**config.mk**
```make
export PLATFORM = ihp-sg13g2
export DESIGN_NAME = stage_wb
export DESIGN_NICKNAME = d
export VERILOG_FILES = /design/src/rtl/stage_wb.sv
export SDC_FILE = /design/constraint.sdc
export NUM_CORES = 1
export LEC_CHECK = 0
export ABC_AREA = 1
export BUFFER_PORTS_ARGS = -buffer_cell sg13g2_buf_2
export CORE_ASPECT_RATIO = 1.1
export CORE_MARGIN = 22
export CORE_UTILIZATION = 60
export CTS_BUF_LIST = sg13g2_buf_8
export DETAILED_ROUTE_END_ITERATION = 7
export PLACE_DENSITY = 0.95
export SYNTH_ARGS = -nofsm -noshare
export SYNTH_HDL_FRONTEND = slang
export SYNTH_SLANG_ARGS = --single-unit
```
**constraint.sdc**
```tcl
create_clock -name clk -period 2.5 [get_ports clk]
set_input_delay 0.75 -clock clk [delete_from_list [all_inputs] [get_ports clk]]
set_output_delay 0.75 -clock clk [all_outputs]
set_load 0.005 [all_outputs]
```
**src/rtl/stage_wb.sv**
```systemverilog
// Write-back stage: MEM/WB pipeline register, stall-safe load data capture,
// load alignment/extension and register-file write-port selection.
module stage_wb #(
  parameter int unsigned RD_W     = 5,
  parameter bit          X0_GUARD = 1'b1
) (
  input  logic            clk,
  input  logic            rstn,
  input  logic            wb_stall,
  input  logic            wb_flush,
  input  logic            me_mem_read,
  input  logic            me_reg_write,
  input  logic [RD_W-1:0] me_rd,
  input  logic [2:0]      me_func3_code,
  input  logic [31:0]     me_alu_o,
  input  logic [31:0]     me_mem_data,
  output logic            wb_reg_write,
  output logic [RD_W-1:0] wb_rd,
  output logic [31:0]     wb_regs_data
);

  localparam int unsigned XLEN = 32;

  logic            mem_read_q, mem_read_d;
  logic            reg_write_q, reg_write_d;
  logic [RD_W-1:0] rd_q, rd_d;
  logic [2:0]      func3_q, func3_d;
  logic [XLEN-1:0] alu_q, alu_d;
  logic [XLEN-1:0] hold_data_q, hold_data_d;
  logic            hold_valid_q, hold_valid_d;

  logic [XLEN-1:0] ld_word;
  logic [7:0]      ld_byte;
  logic [15:0]     ld_half;
  logic [XLEN-1:0] ld_ext;

  // Next-state for MEM/WB register and the stall-capture buffer
  always_comb begin
    mem_read_d   = mem_read_q;
    reg_write_d  = reg_write_q;
    rd_d         = rd_q;
    func3_d      = func3_q;
    alu_d        = alu_q;
    hold_data_d  = hold_data_q;
    hold_valid_d = 1'b0;
    if (wb_flush) begin
      mem_read_d  = 1'b0;
      reg_write_d = 1'b0;
    end else if (!wb_stall) begin
      mem_read_d  = me_mem_read;
      reg_write_d = me_reg_write;
      rd_d        = me_rd;
      func3_d     = me_func3_code;
      alu_d       = me_alu_o;
    end
    // The memory word is only valid for one cycle; freeze it on the first stalled edge
    if (wb_stall && !wb_flush) begin
      hold_valid_d = 1'b1;
      if (!hold_valid_q) hold_data_d = me_mem_data;
    end
  end

  always_ff @(posedge clk or negedge rstn) begin
    if (!rstn) begin
      mem_read_q   <= 1'b0;
      reg_write_q  <= 1'b0;
      rd_q         <= '0;
      func3_q      <= 3'b000;
      alu_q        <= '0;
      hold_data_q  <= '0;
      hold_valid_q <= 1'b0;
    end else begin
      mem_read_q   <= mem_read_d;
      reg_write_q  <= reg_write_d;
      rd_q         <= rd_d;
      func3_q      <= func3_d;
      alu_q        <= alu_d;
      hold_data_q  <= hold_data_d;
      hold_valid_q <= hold_valid_d;
    end
  end

  assign ld_word = hold_valid_q ? hold_data_q : me_mem_data;

  // Byte/half lane selection from the address offset
  always_comb begin
    ld_byte = ld_word[7:0];
    case (alu_q[1:0])
      2'd0: ld_byte = ld_word[7:0];
      2'd1: ld_byte = ld_word[15:8];
      2'd2: ld_byte = ld_word[23:16];
      2'd3: ld_byte = ld_word[31:24];
      default: ld_byte = ld_word[7:0];
    endcase
    ld_half = alu_q[1] ? ld_word[31:16] : ld_word[15:0];
  end

  always_comb begin
    ld_ext = '0;
    case (func3_q)
      3'b000:  ld_ext = {{24{ld_byte[7]}}, ld_byte};
      3'b100:  ld_ext = {24'd0, ld_byte};
      3'b001:  ld_ext = {{16{ld_half[15]}}, ld_half};
      3'b101:  ld_ext = {16'd0, ld_half};
      3'b010:  ld_ext = ld_word;
      default: ld_ext = '0;
    endcase
  end

  assign wb_regs_data = mem_read_q ? ld_ext : alu_q;
  assign wb_reg_write = reg_write_q & ~(X0_GUARD & (rd_q == '0));
  assign wb_rd        = rd_q;

endmodule
```
==> flow_summary.ini, run 1 <==
[die]
die_height_um = 164
tap_cells = 0
ioPinCount = 116
start_util_pct = 61.7
fp.dieW_um = 153
die-area_mm2 = 0.0251
coreArea_mm2 = 0.0127
rows = 31

[cts]
cts-resized-gates = 0
cts_buffers = 17
clock-root-buffer = buf_8
clock_sinks = 75
cts_tree = done
clock_latency_ns = 0.23
cts_setup_buffers = 0
clock_path_buffers = 2
hold_buffers = 0
cts_max_level = 4
clk_pin_slew_ns = 0.03

[routing]
vias = 4053
first_iter_violations = 278
wl_per_cell_um = 27.2
drtPass1Iterations = 4
drc = 0
vias_per_cell = 6.08
wirelength_um = 18200
drtAntennaViolNets = 0

[grt]
antenna_found_initial = 0
grt_max_degree = 17
grt_first_pass_wirelength_um = 27600
grt_pass1_vias = 4056
grt_use_total_pct = 9.92
grt_overflow = 0

[power]
clockPowerShare_pct = 25.4
switching_share_pct = 21.1
p_per_area_mw_per_mm2 = 349
power_switching_uw = 691
p_int_uw = 2580
total_leakage_power_uw = 0.277
comb_power_share_pct = 17.4
seq_power_share_pct = 57.2
power_uw = 3270
ir_worst_vdd_mv = 4.15

[sta]
slew_violations = 0
tightestPinTransition_ns = 0.346
clock_skew_ns = 0.00344
slew_headroom_pct = 86.2
post-route-period-util_pct = 96.6
period_minus_slack_ns = 2.42
max_freq_mhz = 414
setup_tns_ns = 0
finalWorstSetupSlack_ns = 0.0846
grt_setup_unrepaired = no
drv_fanout = 1
hold_viol = 0
finalSetupViolCount = 0

[worst_setup_path]
worstSetupPathType = in -> out
r2r_start = hold_valid_q$_DFF_PN0_
r2r-end = hold_data_q[16]$_DFFE_PN0P_
endpoint = wb_regs_data[28]
crit_cells = 9
worstPathArrival_ns = 1.67
path_delay_family = simple AND/OR/NAND/NOR gates
cp.buffers_inverters = 3
slowest_stage = buf_2
start_kind = input pin
rr_worst_depth = 7
worstPathRequired_ns = 1.75
reg2reg_slack_ns = 1.21
cp-end-kind = primary output
max_stage_delay_ns = 0.19
cp_max_fo = 8
crit_start = me_mem_data[31]
worstPathCellList = buf_2 -> nand2_1 -> nand3_1 -> nand4_1 -> nand2_2 -> buf_2 -> nor3_2 -> nor2b_2 -> buf_2
worst_path_most_repeated_cell = buf_2

[cells_and_area]
drive_gt1_share_pct = 25.5
final_cell_mix = 122 x buf_2, 75 x dfrbpq_1, 63 x nor2_1, 55 x a21oi_1, 52 x nand2_1
diodes = 0
nets = 742
nFillCells = 562
area_delta_synth_final_pct = 19.5
final_common_cell = buf_2

[logic_synthesis]
yosysWarnings = 1
syn_inst = 506
synth_nets = 584
syn_area_mm2 = 0.00784
avgSynthCellArea_um2 = 15.5
synth_cell_types = 27
synth-seq-cells = 75
ys_seq_area_share_pct = 46.8

[placed_design]
place.gp.congestion = 0.528
pre_cts_ws_ns = 0.115
dp_hpwl_um = 14600
portBuffers = 115

[flow_run]
drv_cap = 0

[run_status]
violations = max-fanout violations
status = finished with violations

[min_path]
hold_path_class = reg -> reg
routing by layer:
metal / global-route usage [%] / wire (um) / vias up
Metal1: - / - / 2042
Metal5: 0 / 38 / -
Metal4: 0.545 / 1060 / 4
Metal2: 28.3 / 10000 / 1856
Metal3: 13.1 / 7040 / 151
how the worst min path moves through the flow:
stage / from / to / slack [ns] / depth (start not counted)
floorplan: reg_write_q$_DFFE_PN0P_ / reg_write_q$_DFFE_PN0P_ / 0.28 / 2
global placement: hold_data_q[3]$_DFFE_PN0P_ / hold_data_q[3]$_DFFE_PN0P_ / 0.29 / 2
detailed placement: hold_data_q[18]$_DFFE_PN0P_ / hold_data_q[18]$_DFFE_PN0P_ / 0.29 / 2
CTS: hold_data_q[2]$_DFFE_PN0P_ / hold_data_q[2]$_DFFE_PN0P_ / 0.30 / 2
global route: hold_data_q[2]$_DFFE_PN0P_ / hold_data_q[2]$_DFFE_PN0P_ / 0.31 / 2
finish: hold_data_q[1]$_DFFE_PN0P_ / hold_data_q[1]$_DFFE_PN0P_ / 0.30 / 2
tightest hold or removal path, cell delays in order, from the launching register on:
cell and delay, ns:
dfrbpq_1 0.17, inv_1 0.04, o21ai_1 0.06
through the flow:
step | util (%) | instances | area (um2) | hold slack, ns
floorplan | - | 506 | 7840 | 0.279
global placement | 70.3 | 645 | 8940 | 0.291
detailed placement | 70.3 | 645 | 8940 | 0.293
CTS | 73.7 | 667 | 9370 | 0.304
global route | 73.7 | 667 | 9370 | 0.314
finish | 73.7 | 667 | 9370 | 0.304
sequential cells by signal, indices dropped and copies added (netlist names):
register and flops:
wb_rd 5, mem_read_q 1, alu_q 32, func3_q 3
reg_write_q 1, hold_valid_q 1, hold_data_q 32
cells by family (layout without fill, tap and decap cells):
family	Yosys count	in the layout	synth area share, %
buf+inv	76	237	8.17
flops	75	75	46.8
simple gates	203	203	22.5
compound gates	116	116	14.2
mux	36	36	8.35
synthesized netlist by cell type (all sizes together):
master | n | area (um2)
dfrbpq | 75 | 3670
mux2 | 36 | 655
nor3 | 21 | 270
o21ai | 41 | 372
inv | 42 | 245
nand2b | 23 | 209
nand3 | 9 | 81.6
a21oi | 56 | 513
nor2b | 22 | 236
nand4 | 1 | 10.9
and3 | 1 | 12.7
a21o | 11 | 140
a22oi | 8 | 86.8
buf | 33 | 381
dlygate4sd1 | 1 | 14.5
nand2 | 55 | 410
nor2 | 64 | 468
and2 | 7 | 63.5
area by class of cell:
| cell class | instances | area (um2) | share of cell area, % |
|---|---|---|---|
| clock buffers | 17 | 401 | 4.28 |
| clock inverters | 5 | 27.2 | 0.290 |
| inverters | 42 | 245 | 2.61 |
| multi-input cells | 355 | 3530 | 37.7 |
| flip-flops and latches | 75 | 3670 | 39.2 |
| repair buffers | 173 | 1490 | 15.9 |
power groups by stage:
stage | Clock (uW) | Sequential (uW) | Combinational (uW)
final | 829 | 1870 | 568
after global routing | 884 | 1880 | 620
after CTS | 835 | 1870 | 565
after detailed placement | 0 | 1880 | 557
after global placement | 0 | 1870 | 533
after floorplan | 0 | 1860 | 352
(Power assumes the default switching activity.)
==> inputs of run 2 (changes only) <==
--- a/config.mk
+++ b/config.mk
@@ -8,9 +8,9 @@
 export ABC_AREA = 1
 export BUFFER_PORTS_ARGS = -buffer_cell sg13g2_buf_2
 export CORE_ASPECT_RATIO = 1.1
-export CORE_MARGIN = 22
 export CORE_UTILIZATION = 60
 export CTS_BUF_LIST = sg13g2_buf_8
+export CTS_CLUSTER_DIAMETER = 120
 export DETAILED_ROUTE_END_ITERATION = 7
 export PLACE_DENSITY = 0.95
 export SYNTH_ARGS = -nofsm -noshare
==> flow_summary.ini, run 2 (synthesized netlist as in run 1, its figures left out) <==
[sta]
hold_viol = 0
max_freq_mhz = 412
setup_tns_ns = 0
grt_setup_unrepaired = no
tightestPinTransition_ns = 0.377
drv_fanout = 1
finalSetupViolCount = 0
slew_violations = 0
post-route-period-util_pct = 97.2
clock_skew_ns = 0.00280
slew_headroom_pct = 85.0
worst_hold_slack_ns = 0.303
period_minus_slack_ns = 2.43

[worst_setup_path]
r2r-end = hold_data_q[16]$_DFFE_PN0P_
crit_cells = 9
r2r_start = hold_valid_q$_DFF_PN0_
worstPathRequired_ns = 1.75
reg2reg_slack_ns = 1.27
worstSetupPathType = in -> out
cp_max_fo = 8
worstPathArrival_ns = 1.68
endpoint = wb_regs_data[27]
slowest_stage = buf_2
cp.buffers_inverters = 3
cp-end-kind = primary output
worst_path_most_repeated_cell = buf_2
start_kind = input pin
crit_start = me_mem_data[31]
max_stage_delay_ns = 0.18
path_delay_family = simple AND/OR/NAND/NOR gates
worstPathCellList = buf_2 -> nand2_1 -> nand3_1 -> nand4_1 -> nand2_2 -> buf_2 -> nor3_2 -> nor2b_2 -> buf_2
rr_worst_depth = 6

[grt]
antenna_found_initial = 0
grt_first_pass_wirelength_um = 27800
grt_overflow = 0
grt_use_total_pct = 11.2
grt_max_degree = 17
grt_pass1_vias = 4019

[die]
ioPinCount = 116
tap_cells = 0
start_util_pct = 61.7
fp.dieW_um = 144
die_height_um = 155
rows = 31
coreArea_mm2 = 0.0127
die-area_mm2 = 0.0223

[routing]
vias_per_cell = 6.20
wl_per_cell_um = 27.4
dr_wl_metal4_um = 1340
drc = 0
wirelength_metal2_um = 9790
drtAntennaViolNets = 0
wirelength_um = 18200
wl_metal3_um = 7000
vias = 4124
first_iter_violations = 314
drtPass1Iterations = 4

[cts]
clock-root-buffer = buf_8
cts_buffers = 17
cts_max_level = 4
clock_sinks = 75
clock_latency_ns = 0.23
cts_tree = done
cts-resized-gates = 0
hold_buffers = 0
clock_path_buffers = 2
cts_setup_buffers = 0
clk_pin_slew_ns = 0.03

[cells_and_area]
utilization_pct = 73.6
final_common_cell = buf_2
area_delta_synth_final_pct = 19.3
drive_gt1_share_pct = 25.4
nets = 740
final_cell_mix = 120 x buf_2, 75 x dfrbpq_1, 63 x nor2_1, 55 x a21oi_1, 52 x nand2_1
final_cells = 665
nFillCells = 549
diodes = 0

[run_status]
violations = max-fanout violations
status = finished with violations

[power]
p_per_area_mw_per_mm2 = 349
power_uw = 3260
total_leakage_power_uw = 0.280
ir_worst_vdd_mv = 6.61

[min_path]
whs_path_depth = 2
hold_path_class = reg -> reg

[placed_design]
place.gp.congestion = 0.515
dp_hpwl_um = 14700
post-place-cells = 643
portBuffers = 115

[flow_run]
drv_cap = 0
run 2: how the worst min path moves through the flow:
stage	slack (ns)	startpoint	endpoint
6_report	0.30	hold_data_q[13]$_DFFE_PN0P_	hold_data_q[13]$_DFFE_PN0P_
5_1_grt	0.31	hold_data_q[11]$_DFFE_PN0P_	hold_data_q[11]$_DFFE_PN0P_
4_1_cts	0.30	hold_data_q[11]$_DFFE_PN0P_	hold_data_q[11]$_DFFE_PN0P_
3_5_place_dp	0.30	hold_data_q[11]$_DFFE_PN0P_	hold_data_q[11]$_DFFE_PN0P_
3_3_place_gp	0.29	hold_data_q[2]$_DFFE_PN0P_	hold_data_q[2]$_DFFE_PN0P_
2_1_floorplan	0.28	reg_write_q$_DFFE_PN0P_	reg_write_q$_DFFE_PN0P_
run 2: power by group:
group	internal, uW	switching, uW
Clock	500	321
Sequential	1810	65.7
Combinational	268	301
Total	2580	687
run 2: tightest hold or removal path, stage by stage, from the launching register on:
cell and delay, ns:
dfrbpq_1 0.16, inv_1 0.04, o21ai_1 0.06
run 2: layout make-up:
class,instances,area [um2],share of cell area (%)
clock inverter,5,27.2,0.291
multi-input combinational,355,3530,37.7
clock buffer,17,401,4.28
timing repair buffer,171,1480,15.8
sequential,75,3670,39.3
inverter,42,245,2.62
run 2: routing by layer:
metal	vias up	share of wire, %	global-route usage [%]
Metal5	-	0.34	0
Metal4	8	7.3	0.379
Metal3	229	39	15.0
Metal2	1844	54	31.7
Metal1	2043	-	-
run 2: through the flow:
stage               instance area [um2]  worst slack, ns
floorplan                          7840            0.363
CTS                                9360           0.0954
detailed placement                 8930            0.130
global route                       9360          0.00770
global placement                   8930            0.193
finish                             9360           0.0704
